===== src/rtl/neuron_mac_q55_if.sv =====
// Handshake bundle between a neuron_mac_q55 stage and its producer/consumer.
// slave is the MAC's view; master is the driver/consumer view.
interface neuron_mac_q55_if #(
  parameter int DATA_WIDTH = 16,
  parameter int LEN_WIDTH  = 9,
  parameter int OUT_WIDTH  = 10
);
  logic                  start;
  logic [LEN_WIDTH-1:0]  len;
  logic [DATA_WIDTH-1:0] bias;
  logic                  in_valid;
  logic                  in_ready;
  logic [DATA_WIDTH-1:0] x_in;
  logic [DATA_WIDTH-1:0] w_in;
  logic                  out_valid;
  logic                  out_ready;
  logic [OUT_WIDTH-1:0]  z_out;
  logic                  sat_flag;
  logic                  busy;

  modport slave (
    input  start, len, bias, in_valid, x_in, w_in, out_ready,
    output in_ready, out_valid, z_out, sat_flag, busy
  );

  modport master (
    output start, len, bias, in_valid, x_in, w_in, out_ready,
    input  in_ready, out_valid, z_out, sat_flag, busy
  );
endinterface


===== src/rtl/neuron_mac_q55.sv =====
// Q8.8 multiply-accumulate producing a saturated Q5.5 neuron pre-activation.
// Define NEURON_MAC_ROUND_EN for round-half-up requantisation (default truncates).
module neuron_mac_q55 #(
  parameter int DATA_WIDTH  = 16,
  parameter int FRACT_WIDTH = 8,
  parameter int ACC_WIDTH   = 40,
  parameter int LEN_WIDTH   = 9,
  parameter int OUT_WIDTH   = 10,
  parameter int OUT_FRAC    = 5
) (
  input logic clk,
  input logic reset,
  neuron_mac_q55_if.slave bus
);
  localparam int SHIFT = 2*FRACT_WIDTH - OUT_FRAC;
  localparam logic signed [ACC_WIDTH-1:0] Z_MAX = ACC_WIDTH'(2**(OUT_WIDTH-1) - 1);
  localparam logic signed [ACC_WIDTH-1:0] Z_MIN = ~Z_MAX;

  typedef enum logic [1:0] {IDLE, ACCUM, FIN, DONE} state_t;

  state_t                      state, state_nxt;
  logic signed [ACC_WIDTH-1:0] acc, acc_nxt;
  logic [LEN_WIDTH-1:0]        cnt, cnt_nxt;
  logic [OUT_WIDTH-1:0]        z_q;
  logic                        sat_q;

  logic signed [2*DATA_WIDTH-1:0] prod;
  logic signed [ACC_WIDTH-1:0]    prod_ext, bias_aligned;
  logic signed [ACC_WIDTH-1:0]    acc_r, r_full;
  logic [OUT_WIDTH-1:0]           r_clip;
  logic                           r_sat;

  assign prod         = $signed(bus.x_in) * $signed(bus.w_in);
  assign prod_ext     = $signed({{(ACC_WIDTH-2*DATA_WIDTH){prod[2*DATA_WIDTH-1]}}, prod});
  assign bias_aligned = $signed({{(ACC_WIDTH-DATA_WIDTH){bus.bias[DATA_WIDTH-1]}}, bus.bias})
                        <<< FRACT_WIDTH;

`ifdef NEURON_MAC_ROUND_EN
  localparam logic signed [ACC_WIDTH-1:0] ROUND_HALF = ACC_WIDTH'(1) <<< (SHIFT-1);
  assign acc_r = acc + ROUND_HALF;
`else
  assign acc_r = acc;
`endif

  // Sum cannot overflow ACC_WIDTH for any legal len, so only the output needs clipping.
  always_comb begin
    r_full = acc_r >>> SHIFT;
    r_sat  = 1'b0;
    r_clip = r_full[OUT_WIDTH-1:0];
    if (r_full > Z_MAX) begin
      r_sat  = 1'b1;
      r_clip = Z_MAX[OUT_WIDTH-1:0];
    end else if (r_full < Z_MIN) begin
      r_sat  = 1'b1;
      r_clip = Z_MIN[OUT_WIDTH-1:0];
    end
  end

  always_comb begin
    state_nxt = state;
    acc_nxt   = acc;
    cnt_nxt   = cnt;
    case (state)
      IDLE: if (bus.start) begin
        acc_nxt   = bias_aligned;
        cnt_nxt   = bus.len;
        state_nxt = (bus.len != '0) ? ACCUM : FIN;
      end
      ACCUM: if (bus.in_valid) begin
        acc_nxt = acc + prod_ext;
        cnt_nxt = cnt - LEN_WIDTH'(1);
        if (cnt == LEN_WIDTH'(1)) state_nxt = FIN;
      end
      FIN:  state_nxt = DONE;
      DONE: if (bus.out_ready) state_nxt = IDLE;
      default: state_nxt = IDLE;
    endcase
  end

  always_ff @(posedge clk) begin
    if (reset) begin
      state <= IDLE;
      acc   <= '0;
      cnt   <= '0;
      z_q   <= '0;
      sat_q <= 1'b0;
    end else begin
      state <= state_nxt;
      acc   <= acc_nxt;
      cnt   <= cnt_nxt;
      if (state == FIN) begin
        z_q   <= r_clip;
        sat_q <= r_sat;
      end
    end
  end

  assign bus.in_ready  = (state == ACCUM);
  assign bus.out_valid = (state == DONE);
  assign bus.busy      = (state != IDLE);
  assign bus.z_out     = z_q;
  assign bus.sat_flag  = sat_q;
endmodule

===== src/flat_wrapper.sv =====
// flat-port wrapper written by rule: the top's interface ports become plain ports
module neuron_mac_q55_flat 
#(
  parameter int DATA_WIDTH  = 16,
  parameter int FRACT_WIDTH = 8,
  parameter int ACC_WIDTH   = 40,
  parameter int LEN_WIDTH   = 9,
  parameter int OUT_WIDTH   = 10,
  parameter int OUT_FRAC    = 5
)
  (clk, reset, bus_start, bus_len, bus_bias, bus_in_valid, bus_x_in, bus_w_in, bus_out_ready, bus_in_ready, bus_out_valid, bus_z_out, bus_sat_flag, bus_busy);
  neuron_mac_q55_if #(.DATA_WIDTH(DATA_WIDTH), .LEN_WIDTH(LEN_WIDTH), .OUT_WIDTH(OUT_WIDTH)) bus_i ();
  input logic clk;
  input logic reset;
  input wire logic [$bits(bus_i.start)-1:0] bus_start;
  input wire logic [$bits(bus_i.len)-1:0] bus_len;
  input wire logic [$bits(bus_i.bias)-1:0] bus_bias;
  input wire logic [$bits(bus_i.in_valid)-1:0] bus_in_valid;
  input wire logic [$bits(bus_i.x_in)-1:0] bus_x_in;
  input wire logic [$bits(bus_i.w_in)-1:0] bus_w_in;
  input wire logic [$bits(bus_i.out_ready)-1:0] bus_out_ready;
  output wire logic [$bits(bus_i.in_ready)-1:0] bus_in_ready;
  output wire logic [$bits(bus_i.out_valid)-1:0] bus_out_valid;
  output wire logic [$bits(bus_i.z_out)-1:0] bus_z_out;
  output wire logic [$bits(bus_i.sat_flag)-1:0] bus_sat_flag;
  output wire logic [$bits(bus_i.busy)-1:0] bus_busy;
  assign bus_i.start = bus_start;
  assign bus_i.len = bus_len;
  assign bus_i.bias = bus_bias;
  assign bus_i.in_valid = bus_in_valid;
  assign bus_i.x_in = bus_x_in;
  assign bus_i.w_in = bus_w_in;
  assign bus_i.out_ready = bus_out_ready;
  assign bus_in_ready = bus_i.in_ready;
  assign bus_out_valid = bus_i.out_valid;
  assign bus_z_out = bus_i.z_out;
  assign bus_sat_flag = bus_i.sat_flag;
  assign bus_busy = bus_i.busy;
  neuron_mac_q55 #(.DATA_WIDTH(DATA_WIDTH), .FRACT_WIDTH(FRACT_WIDTH), .ACC_WIDTH(ACC_WIDTH), .LEN_WIDTH(LEN_WIDTH), .OUT_WIDTH(OUT_WIDTH), .OUT_FRAC(OUT_FRAC)) u_core (.clk(clk), .reset(reset), .bus(bus_i));
endmodule

===== config.mk =====
export PLATFORM = ihp-sg13g2
export DESIGN_NAME = neuron_mac_q55_flat
export DESIGN_NICKNAME = d
export VERILOG_FILES = /design/src/rtl/neuron_mac_q55_if.sv /design/src/rtl/neuron_mac_q55.sv /design/src/flat_wrapper.sv
export SDC_FILE = /design/constraint.sdc
export NUM_CORES = 1
export LEC_CHECK = 0
export ABC_AREA = 1
export BUFFER_PORTS_ARGS = -buffer_cell sg13g2_buf_4
export CORE_MARGIN = 25
export CORE_UTILIZATION = 30
export DETAILED_ROUTE_END_ITERATION = 10
export GPL_TIMING_DRIVEN = 0
export PLACE_DENSITY = 0.42
export SLEW_MARGIN = 20
export SYNTH_ARGS = -nofsm -noshare
export SYNTH_HDL_FRONTEND = slang
export SYNTH_SLANG_ARGS = --single-unit

===== constraint.sdc =====
create_clock -name clk -period 3.4 [get_ports clk]
set_input_delay 0.17 -clock clk [delete_from_list [all_inputs] [get_ports clk]]
set_output_delay 0.17 -clock clk [all_outputs]
set_load 0.03 [all_outputs]

Yosys cells after proc, flatten, opt, wreduce, memory -nomap -nowiden
Cells that the tools add are included.
{"block": "totals", "regBits": 62, "in_bits": 62, "elab_cells": 40}
{"block": "classes", "add_sub_neg": 2, "n_mul": 1, "magnitude_cmp": 2, "n_eq_ne": 8, "n_mux": 16, "n_reduce_logical": 6}
{"op": "$mux W40", "count": 2}
{"op": "$pmux W40 S2", "count": 1}
{"op": "$add A40 B32 Y40", "count": 1}
{"op": "$mul A16 B16 Y32", "count": 1}
{"op": "$gt A29 B10 Y1 const B", "count": 1}
{"op": "$lt A29 B10 Y1 const B", "count": 1}
{"op": "$mux W10", "count": 2}
{"op": "$mux W9", "count": 2}
{"op": "$pmux W9 S2", "count": 1}
{"op": "$mux W2", "count": 5}
{"op": "$eq A9 B1 Y1 const B", "count": 1}
{"op": "$reduce_bool A9 Y1", "count": 1}
{"op": "$sub A9 B1 Y9 const B", "count": 1}
{"op": "$pmux W2 S4", "count": 1}
{"op": "$ne A2 B2 Y1 const B", "count": 3}
{"op": "$eq A2 B2 Y1 const B", "count": 2}
{"op": "$reduce_and A4 Y1", "count": 1}
{"op": "$reduce_bool A2 Y1", "count": 2}
{"op": "$reduce_and A3 Y1", "count": 1}
{"op": "$eq A2 B1 Y1 const B", "count": 1}
{"op": "$logic_not A2 Y1", "count": 1}
{"op": "$mux W1", "count": 2}
{"op": "$ne A2 B1 Y1 const B", "count": 1}

Depth between registers and ports, before layout
Gate-level depths: netlist (run 1).
{"block": "depth", "depth_word": 4, "depth_mapped": 55}

Least setup slack after synthesis (run 1)
Ideal clock, no wire load.
{"block": "synth_path", "kind": "input to register", "start": "in bus_x_in[1]", "end": "reg u_core.acc[26]", "setup_time_ns": 0.121, "arrival_time_ns": 3.451, "slack_ns": -0.172, "stages": 31, "path_buffers": 2, "path_cell_list": "buf_16 > buf_16 > nand2_2 > xor2_1 > xor2_1 > xnor2_1 > xnor2_1 > xor2_1 > xor2_1 > xor2_1 > xor2_1 > xor2_1 > xor2_1 > xor2_1 > xnor2_1 > nor2b_2 > nand2b_2 > inv_4 > nand2b_2 > o21ai_1 > nor2b_2 > o21ai_1 > o21ai_1 > nand2b_2 > o21ai_1 > nand2b_2 > o21ai_1 > nand3_1 > nand3_1 > nand3b_1 > a21oi_2"}
{"block": "synth_via", "elab_chain_cells": 4}
{"element": "start, declared", "line": "flat_wrapper.sv:19", "rtl": "input wire logic [$bits(bus_i.x_in)-1:0] bus_x_in;"}
{"element": "$mul A16 B16 Y32", "line": "neuron_mac_q55.sv:33", "rtl": "assign prod = $signed(bus.x_in) * $signed(bus.w_in);"}
{"element": "$add A40 B32 Y40", "line": "neuron_mac_q55.sv:70", "rtl": "acc_nxt = acc + prod_ext;"}
{"element": "$mux W40", "line": "neuron_mac_q55.sv:69", "rtl": "ACCUM: if (bus.in_valid) begin"}
{"element": "$pmux W40 S2", "line": "neuron_mac_q55.sv:63", "rtl": "case (state)"}
{"element": "end signal, assigned", "line": "neuron_mac_q55.sv:89", "rtl": "acc <= acc_nxt;"}
{"element": "end, declared", "line": "neuron_mac_q55.sv:22", "rtl": "logic signed [ACC_WIDTH-1:0] acc, acc_nxt;"}
No other way between the ends. The select of a mux whose other input is x is not followed.
A chain may end at the register's enable or synchronous reset.

Worst setup path after layout (run 1)
{"block": "layout_path", "start": "in bus_w_in[4]", "end": "reg u_core.acc[38]"}
{"block": "layout_via", "elab_chain_cells": 4}
{"element": "start, declared", "line": "flat_wrapper.sv:20", "rtl": "input wire logic [$bits(bus_i.w_in)-1:0] bus_w_in;"}
{"element": "$mul A16 B16 Y32", "line": "neuron_mac_q55.sv:33"}
{"element": "$add A40 B32 Y40", "line": "neuron_mac_q55.sv:70"}
{"element": "$mux W40", "line": "neuron_mac_q55.sv:69"}
{"element": "$pmux W40 S2", "line": "neuron_mac_q55.sv:63"}
No other way between the ends. The select of a mux whose other input is x is not followed.

==> results of run 1 <==
==> synth_stat cells, types with 62 or more instances <==
master,instances,area (um^2)
xor2_1,276,4010
and2_1,75,680
inv_1,266,1450
buf_1,64,464
nand2_2,68,740
o21ai_1,135,1220
nor2b_1,117,1060
nand3_1,63,572
a21oi_1,281,2550
nand2b_1,97,880
nand2_1,476,3450
dfrbpq_1,62,3040
nor2_1,217,1570
xnor2_1,393,5700
==> what timing repair did <==
action                     4_1_cts  5_1_grt
setup buffers                  235       91
pin swaps                      131      196
gates resized for setup        126      108
setup endpoints to repair       24       24
==> final timing paths <==
kind	from	to	slack, ps	cells past startpoint
setup / recovery	bus_w_in[4]	u_core.acc[38]	-540	41
hold / removal	bus_start	u_core.state[0]	180	3
setup reg to reg	u_core.acc[3]	u_core.acc[38]	-330	51
hold reg to reg	u_core.acc[0]	u_core.acc[0]	290	2
==> per-layer routing <==
layer | wire, um | share of wire (%)
Metal3 | 34900 | 45
Metal5 | 10 | 0.013
Metal4 | 2080 | 2.7
Metal2 | 41100 | 53
==> cells by family (layout without fill, tap and decap cells) <==
kind of cell | after synthesis | after routing | synth area share [%]
other | 1 | 62 | 0.0237
flip-flops | 62 | 62 | 9.92
buffers and inverters | 415 | 827 | 10.9
XOR/XNOR | 669 | 669 | 31.7
AO/OA/AOI/OAI | 499 | 499 | 15.7
AND/OR/NAND/NOR | 1181 | 1181 | 31.7
==> per-stage QoR <==
step                setup TNS [ps]  setup WS [ps]  area [um^2]  std cells
global route                -14110           -886        36200       3300
global placement             -9770           -789        31700       2931
floorplan                     -454           -172        31100       2888
detailed placement          -23270          -1350        32200       3005
finish                       -7150           -535        36200       3300
CTS                          -7150           -529        35300       3251
==> sequential cells by signal (all words and copies together) (netlist names) <==
name	cells
u_core.bus.sat_flag	1
u_core.bus.z_out	10
u_core.state	2
u_core.cnt	9
u_core.acc	40
==> critical path: cells and delay by family <==
family	cells	cell delay, ps
XOR/XNOR	11	1760
AND/OR/NAND/NOR	26	1640
buffers and inverters	3	360
AO/OA/AOI/OAI	1	90
==> placed cells by master (no fill, tap or decap) <==
cell type | synthesis | routed
a21o_1 | 61 | 61
a21oi_1 | 281 | 251
a21oi_2 | 3 | 33
a221oi_1 | 4 | 4
a22oi_1 | 15 | 15
and2_1 | 75 | 75
buf_1 | 64 | 351
buf_16 | 9 | 37
buf_2 | 36 | 61
buf_4 | 19 | 74
buf_8 | 16 | 31
dfrbpq_1 | 62 | 60
dfrbpq_2 | 0 | 2
inv_1 | 266 | 263
inv_16 | 0 | 1
inv_2 | 2 | 6
inv_4 | 3 | 2
inv_8 | 0 | 1
nand2_1 | 476 | 441
nand2_2 | 68 | 103
nand2b_1 | 97 | 94
nand2b_2 | 10 | 13
nand3_1 | 63 | 63
nand3b_1 | 3 | 3
nand4_1 | 3 | 3
nor2_1 | 217 | 198
nor2_2 | 2 | 21
nor2b_1 | 117 | 111
nor2b_2 | 3 | 9
nor3_1 | 24 | 23
nor3_2 | 1 | 2
nor4_1 | 7 | 7
o21ai_1 | 135 | 135
or2_1 | 12 | 12
or2_2 | 2 | 2
or3_1 | 1 | 1
tiehi | 1 | 62
xnor2_1 | 393 | 393
xor2_1 | 276 | 276
==> cell type report <==
type	instances	area, um^2	area share, %
repair buffers	394	3690	10.2
plain buffers	143	2120	5.85
flip-flops and latches	62	3040	8.39
clock buffers	17	771	2.13
multi-input cells	2349	24600	67.9
inverters	271	1540	4.24
tie cells	62	450	1.24
clock inverters	2	10.9	0.0300
==> results by group, run 1 <==
Cells and area
  – Fill cells: 7013
  – Final net count: 3362
  – Util after Layout: 35.8%
  – Area Growth Syn to Fin: 18.4%
  – Diode count: 0
  – Fraction of layout cells with a size suffix above 1: 12.1%

GRT
  – First-pass GRT wire length: 119 mm
  – Global Route Metal2 Usage: 17.3%
  – All-layer global routing usage: 7.30%
  – Vias in the first global route: 18200
  – Maximum number of pins on one net before global-route repair: 17
  – GR Util Metal3: 12.2%
  – Initial antenna violation count: 0
  – GRT overflow: 0
  – GRT busiest layer: Metal2
  – Grt Metal4 use: 0.160%

Synth
  – Sequential-to-total area share from yosys stat: 9.92%
  – Primary FF master, synth: dfrbpq_1
  – Distinct cells, synth: 36
  – Post-Syn Area: 0.0306 mm^2
  – Seq cells post-synth: 62
  – Synth Area per Inst: 10.8 um^2
  – Synth Instances: 2827
  – Synthesis warning total: 1

CTS
  – Worst-Skew Late Latency: 210 ps
  – CTS Buf Count: 17
  – CTS tree: done
  – Worst-path clk slew: 20 ps
  – Clk sink count: 62
  – Hold_buf cts: 0
  – Clock root buffer: buf_16
  – Max clock buf depth: 2
  – CTS H-tree lvls: 4

Timing
  – Max Slew Vio Count: 0
  – # setup viols final: 18
  – Max Freq: 0.254 GHz
  – Clk_skew: 6.87 ps
  – Final hold vios: 0
  – Max-fanout violation count: 1
  – RSZ-0062 raised after global routing: yes
  – Hold WS: 175 ps
  – Minimum clock period: 3940 ps
  – Worst Tran Pin Value: 335 ps
  – Final worst slack: -535 ps
  – Period utilisation layout: 116%
  – Relative slew margins: 86.6%

Routing
  – Via count: 18000
  – DRC: 0
  – Final ANT Viol Nets: 0
  – Iteration-0 DRC Markers: 735
  – Drt wl/cell: 23.7 um
  – Final WL: 78.1 mm
  – Pre-Repair DR Iteration Count: 5
  – Vias per inst: 5.46

Setup path
  – Req. time, crit path: 3480 ps
  – Crit. End Element: flip-flop
  – CP max stage cell: xnor2_1
  – Crit path arrival time: 4010 ps
  – Delay of the slowest critical-path stage: 200 ps
  – Crit Path Class: input pin to flip-flop
  – Most used cell along the critical path: nand2_2
  – Critical Path Fanout Max: 8
  – Crit start category: input pin

Floorplanning
  – Num rows: 84
  – Core area: 0.101 mm^2
  – Die X: 369 um
  – IO Pins: 76
  – Die H: 369 um
  – Die area: 0.136 mm^2
  – Tapcell Cnt: 0
  – Initial core utilization: 30.2%

Status
  – Failing checks: max-fanout violations, negative setup slack
  – Status: finished with violations

Worst hold path
  – Min-delay worst type: input pin to flip-flop

Placed design
  – Hpwl dp: 66.0 mm
  – GP Congestion: 0.487
  – Buffers on Ports: 43

Run
  – Maximum Capacitance Violations: 0
Power of run 1 is not shown: default switching activity piles up to over one toggle a cycle in this logic, so the estimate is an artifact.
==> inputs of run 2 (changes only) <==
--- a/config.mk
+++ b/config.mk
@@ -6,12 +6,13 @@
 export NUM_CORES = 1
 export LEC_CHECK = 0
 export ABC_AREA = 1
-export BUFFER_PORTS_ARGS = -buffer_cell sg13g2_buf_4
 export CORE_MARGIN = 25
 export CORE_UTILIZATION = 30
 export DETAILED_ROUTE_END_ITERATION = 10
+export DONT_BUFFER_PORTS = 1
 export GPL_TIMING_DRIVEN = 0
-export PLACE_DENSITY = 0.42
+export PLACE_DENSITY = 0.41
+export REMOVE_ABC_BUFFERS = 1
 export SLEW_MARGIN = 20
 export SYNTH_ARGS = -nofsm -noshare
 export SYNTH_HDL_FRONTEND = slang
==> run 2 against run 1 <==
- the flow still finishes with violations (max-fanout violations, negative setup slack)
- fmax is 0.41% higher
- clock-buffer cell count unchanged
- critical endpoint is now u_core.acc[27]
- die area unchanged
- first-iteration DRC count is 21% lower
- cell area shrank 12%
==> results by group, run 2 (synthesis results as in run 1) <==
Status
  – Status: finished with violations
  – Failing checks: max-fanout violations, negative setup slack

Timing
  – Period utilisation layout: 115%
  – Final hold vios: 0
  – Relative slew margins: 86.1%
  – Worst Tran Pin Value: 349 ps
  – RSZ-0062 raised after global routing: yes
  – Minimum clock period: 3920 ps
  – Max Freq: 0.255 GHz
  – # setup viols final: 18
  – Clk_skew: 6.68 ps
  – Max Slew Vio Count: 0
  – Max-fanout violation count: 1
  – Final worst slack: -519 ps

Placed design
  – Hpwl dp: 59.3 mm
  – GP Congestion: 0.470
  – Buffers on Ports: 0
  – Dpl cells: 2799
  – Post-DP Area: 0.0296 mm^2

Cells and area
  – Final net count: 3021
  – Final Cell Area: 0.0318 mm^2
  – Max reg flops: 40
  – Fraction of layout cells with a size suffix above 1: 5.85%
  – Most frequent cells in the layout: nand2_1, xnor2_1, xor2_1
  – Final Non-Filler Cells: 2959
  – Diode count: 0
  – Area Growth Syn to Fin: 3.88%
  – Util after Layout: 31.4%
  – Most common cell after layout, fill and taps aside: nand2_1
  – Fill cells: 7144
  – Biggest register: u_core.acc

Routing
  – Iteration-0 DRC Markers: 584
  – Drt wl/cell: 24.3 um
  – Final WL: 71.8 mm
  – Pre-Repair DR Iteration Count: 4
  – Via count: 16600
  – Vias per inst: 5.61
  – DRC: 0
  – Final ANT Viol Nets: 0

Floorplanning
  – Die area: 0.136 mm^2
  – IO Pins: 76
  – Core area: 0.101 mm^2
  – Tapcell Cnt: 0
  – Die X: 369 um
  – Die H: 369 um
  – Num rows: 84
  – Initial core utilization: 30.2%

CTS
  – CTS Buf Count: 17
  – Worst-path clk slew: 20 ps
  – Worst-Skew Late Latency: 220 ps
  – CTS H-tree lvls: 4
  – Hold_buf cts: 0
  – Max clock buf depth: 2
  – Clk sink count: 62
  – CTS tree: done
  – Clock root buffer: buf_16

Setup path
  – Crit start category: input pin
  – CP max stage cell: xor2_1
  – Crit. End Element: flip-flop
  – Req. time, crit path: 3490 ps
  – Most used cell along the critical path: buf_1
  – Critical Path Fanout Max: 8
  – Crit path arrival time: 4010 ps
  – Crit Path Class: input pin to flip-flop
  – Delay of the slowest critical-path stage: 250 ps

GRT
  – All-layer global routing usage: 6.82%
  – First-pass GRT wire length: 111 mm
  – GRT overflow: 0
  – Initial antenna violation count: 0
  – Maximum number of pins on one net before global-route repair: 58
  – Vias in the first global route: 16500

Run
  – Maximum Capacitance Violations: 0

Worst hold path
  – Min-delay worst type: input pin to flip-flop
==> run 2: cell count changes in the layout (fill, tap and decap cells not counted), sizes merged <==
| cell | previous run | this run |
|---|---|---|
| buf | 554 | 213 |
==> run 2: what timing repair did <==
action / 4_1_cts / 5_1_grt
setup buffers: 197 / 33
setup endpoints to repair: 22 / 23
gates resized for setup: 45 / 34
pin swaps: 50 / 63
==> run 2: stage by stage <==
| stage | setup TNS [ps] | setup WS, ps | hold slack [ps] |
|---|---|---|---|
| final | -6210 | -519 | 15.3 |
| after global routing | -12790 | -829 | 21.7 |
| after CTS | -5390 | -397 | 27.0 |
| after detailed placement | -20610 | -1350 | 272 |
| after global placement | -57220 | -1690 | 269 |
| after floorplan | -4740 | -489 | 220 |
==> run 2: critical path: cells and delay by family <==
kind | cells | cell delay [ps]
xor+xnor | 11 | 1840
simple gates | 15 | 1080
buf+inv | 13 | 800
compound gates | 1 | 90
==> run 2: layer usage <==
layer,GRT usage [%],wire length (um),share of wire (%),vias up
Metal4,0.0308,1270,1.8,0
Metal3,10.8,30200,42,211
Metal5,0,0,0,-
Metal2,17.1,40300,56,7351
Metal1,-,-,-,9029
==> run 2: path summary, 6_finish.rpt <==
kind	startpoint	end	slack [ps]	cells past startpoint
setup / recovery	bus_w_in[15]	u_core.acc[27]	-520	40
hold / removal	reset	u_core.acc[10]	20	1
setup reg to reg	u_core.acc[3]	u_core.acc[27]	-410	46
hold reg to reg	u_core.acc[0]	u_core.acc[0]	290	2
==> run 2: layout make-up <==
type                    count  area [um^2]  area share [%]
multi-input cells        2349        24400            76.7
flip-flops and latches     62         3040            9.55
repair buffers            196         1600            5.02
inverters                 271         1530            4.82
clock buffers              17          771            2.43
tie cells                  62          450            1.42
clock inverters             2         10.9          0.0342
Power of run 2 is left out for the same reason.
==> inputs of run 3 (changes only) <==
--- a/config.mk
+++ b/config.mk
@@ -5,7 +5,7 @@
 export SDC_FILE = /design/constraint.sdc
 export NUM_CORES = 1
 export LEC_CHECK = 0
-export ABC_AREA = 1
+export ABC_AREA = 0
 export CORE_MARGIN = 25
 export CORE_UTILIZATION = 30
 export DETAILED_ROUTE_END_ITERATION = 10
==> run 3 against run 2 <==
- the run still ends with max-fanout violations, negative setup slack unresolved
- clock-buffer cell count unchanged
- cell area grew 29%
- utilization decreased by 0.57 points
- hold slack about the same
- via count rose by 46%
- worst setup slack got worse by 210 ps
- synthesized area rose by 32%
- register-to-register slack got worse by 310 ps
- first-iteration DRC count rose by 120%
- sequential cell count did not move
- highest routed layer is now Metal5
==> results by group, run 3 <==
Run
  – Maximum Capacitance Violations: 0

Synth
  – Synth Instances: 3714
  – Distinct cells, synth: 38
  – Seq cells post-synth: 62
  – Synth Area per Inst: 10.9 um^2
  – Primary FF master, synth: dfrbpq_1
  – Sequential-to-total area share from yosys stat: 7.52%
  – Leading cell types by count after synthesis: nand2_1, xnor2_1, o21ai_1, a21oi_1, nor2_1
  – Top cells by area, synth: xnor2_1, nand2_1, o21ai_1, dfrbpq_1, a21oi_1
  – Top-count cell post-synth: nand2_1
  – Top cell type's share of synthesized area: 16.8%
  – Synthesis warning total: 1
  – Leading area contributor after synthesis: xnor2_1
  – Post-Syn Area: 0.0404 mm^2

Timing
  – Max Slew Vio Count: 0
  – RSZ-0062 raised after global routing: yes
  – Final hold vios: 0
  – Worst Tran Pin Value: 464 ps
  – Minimum clock period: 4130 ps
  – Clk_skew: 12.8 ps
  – Period utilisation layout: 121%
  – Max Freq: 0.242 GHz
  – Max-fanout violation count: 1
  – Final worst slack: -726 ps
  – # setup viols final: 16
  – Relative slew margins: 81.5%

GRT
  – Global Route Metal2 Usage: 18.9%
  – GRT overflow: 0
  – Grt Metal4 use: 0.140%
  – GRT busiest layer: Metal2
  – First-pass GRT wire length: 167 mm
  – GR Util Metal3: 14.2%
  – Initial antenna violation count: 0
  – Vias in the first global route: 23600
  – All-layer global routing usage: 8.20%
  – Maximum number of pins on one net before global-route repair: 60

Routing
  – Via count: 24300
  – Wire length on Metal2: 56.1 mm
  – Metal3 wire len: 52.2 mm
  – Iteration-0 DRC Markers: 1274
  – Final WL: 112 mm
  – DRC: 0
  – Drt wl/cell: 29.4 um
  – Final ANT Viol Nets: 0
  – Pre-Repair DR Iteration Count: 5
  – Vias per inst: 6.37
  – Wire length on Metal4: 3.50 mm

Status
  – Failing checks: max-fanout violations, negative setup slack
  – Status: finished with violations

Cells and area
  – Most frequent cells in the layout: nand2_1, xnor2_1, buf_1
  – Diode count: 0
  – Biggest register: u_core.acc
  – Most common cell after layout, fill and taps aside: nand2_1
  – Fraction of layout cells with a size suffix above 1: 6.01%
  – Final Cell Area: 0.0410 mm^2
  – Area of the multi-input gates: 0.0326 mm^2
  – Max reg flops: 40
  – Area Growth Syn to Fin: 1.51%
  – Fill cells: 9430
  – Final net count: 3872
  – Sequential Area: 0.00305 mm^2

CTS
  – CTS tree: done
  – Worst-Skew Late Latency: 230 ps
  – Clock root buffer: buf_16
  – Worst-path clk slew: 20 ps
  – Max clock buf depth: 2
  – Clk sink count: 62
  – CTS Buf Count: 17
  – CTS H-tree lvls: 4

Floorplanning
  – Die area: 0.174 mm^2
  – Tapcell Cnt: 0
  – Die X: 417 um
  – Initial core utilization: 30.4%
  – Num rows: 96
  – Core area: 0.133 mm^2
  – Die H: 417 um
  – IO Pins: 76

Worst hold path
  – Hold path depth: 1
  – Min-delay worst type: input pin to flip-flop
  – Hold Startpoint: reset

Setup path
  – Crit path arrival time: 4210 ps
  – R2R depth: 48
  – Critical Path Fanout Max: 31
  – Worst setup path start: bus_w_in[2]
  – Delay of the slowest critical-path stage: 280 ps
  – RR Startpoint: u_core.acc[8]
  – Req. time, crit path: 3490 ps
  – Crit Path Class: input pin to flip-flop
  – CP max stage cell: a221oi_1
  – Crit. End Element: flip-flop
  – Most used cell along the critical path: xnor2_1
  – Crit start category: input pin

Placed design
  – Buffers on Ports: 0
  – GP Congestion: 0.479
  – Post-DP Area: 0.0370 mm^2
  – Hpwl dp: 82.6 mm
==> run 3: cell types whose count changed after synthesis, sizes merged, moves of 76 or more <==
cell and delta:
a22oi +93, inv -185, o21ai +255, buf +308, nor2 +76, xor2 -107
==> run 3: final cells by class <==
| type | count | area share [%] |
|---|---|---|
| Clock buffer | 17 | 1.88 |
| Clock inverter | 2 | 0.0266 |
| Timing Repair Buffer | 468 | 9.01 |
| Tie cell | 62 | 1.10 |
| Sequential cell | 62 | 7.45 |
| Multi-Input combinational cell | 3113 | 79.4 |
| Inverter | 86 | 1.15 |
==> run 3: kinds of logic (layout without fill, tap and decap cells) <==
family	count (synthesis)	count (layout)	synth area share, %
xor gates and xnor gates	636	636	22.9
DFF	62	62	7.52
and+or+nand+nor	1466	1466	30.7
buffers and inverters	538	573	13.1
muxes	35	35	1.57
other	1	62	0.0180
AOI/OAI and AO/OA	976	976	24.2
==> run 3: per-stage QoR <==
stage	util, %	worst slack (ps)	instances	setup TNS, ps	hold WS, ps
2_1_floorplan	-	-925	3323	-9760	223
3_3_place_gp	27.1	-3600	3323	-61360	261
3_5_place_dp	27.8	-1800	3458	-24940	264
4_1_cts	30.4	-768	3766	-9230	4.68
5_1_grt	30.9	-1170	3810	-14960	25.7
6_report	30.9	-726	3810	-8030	15.7
==> run 3: timing repair <==
action / CTS / global route
pin swaps: 188 / 132
resized for setup: 99 / 63
setup endpoints to repair: 20 / 26
cloned: 0 / 0
hold buffers: 1 / 0
hold endpoints to repair: 2 / 0
setup buffers: 298 / 95
==> run 3: per-layer routing <==
layer	part of all wire (%)	vias to the layer above
Metal5	0.087	-
Metal4	3.1	10
Metal3	47	513
Metal2	50	11200
Metal1	-	12500
==> run 3: final timing paths <==
kind / end / slack, ps
max: u_core.acc[39] / -730
min: u_core.cnt[3] / 20
max reg2reg: u_core.acc[10] / -720
min reg2reg: u_core.acc[9] / 330
==> run 3: critical path, delay by kind of cell <==
kind,cells,cell delay [ps]
xor+xnor,9,1390
buf+inv,7,750
simple gates,9,930
compound gates,7,970
Power of run 3 is left out for the same reason.
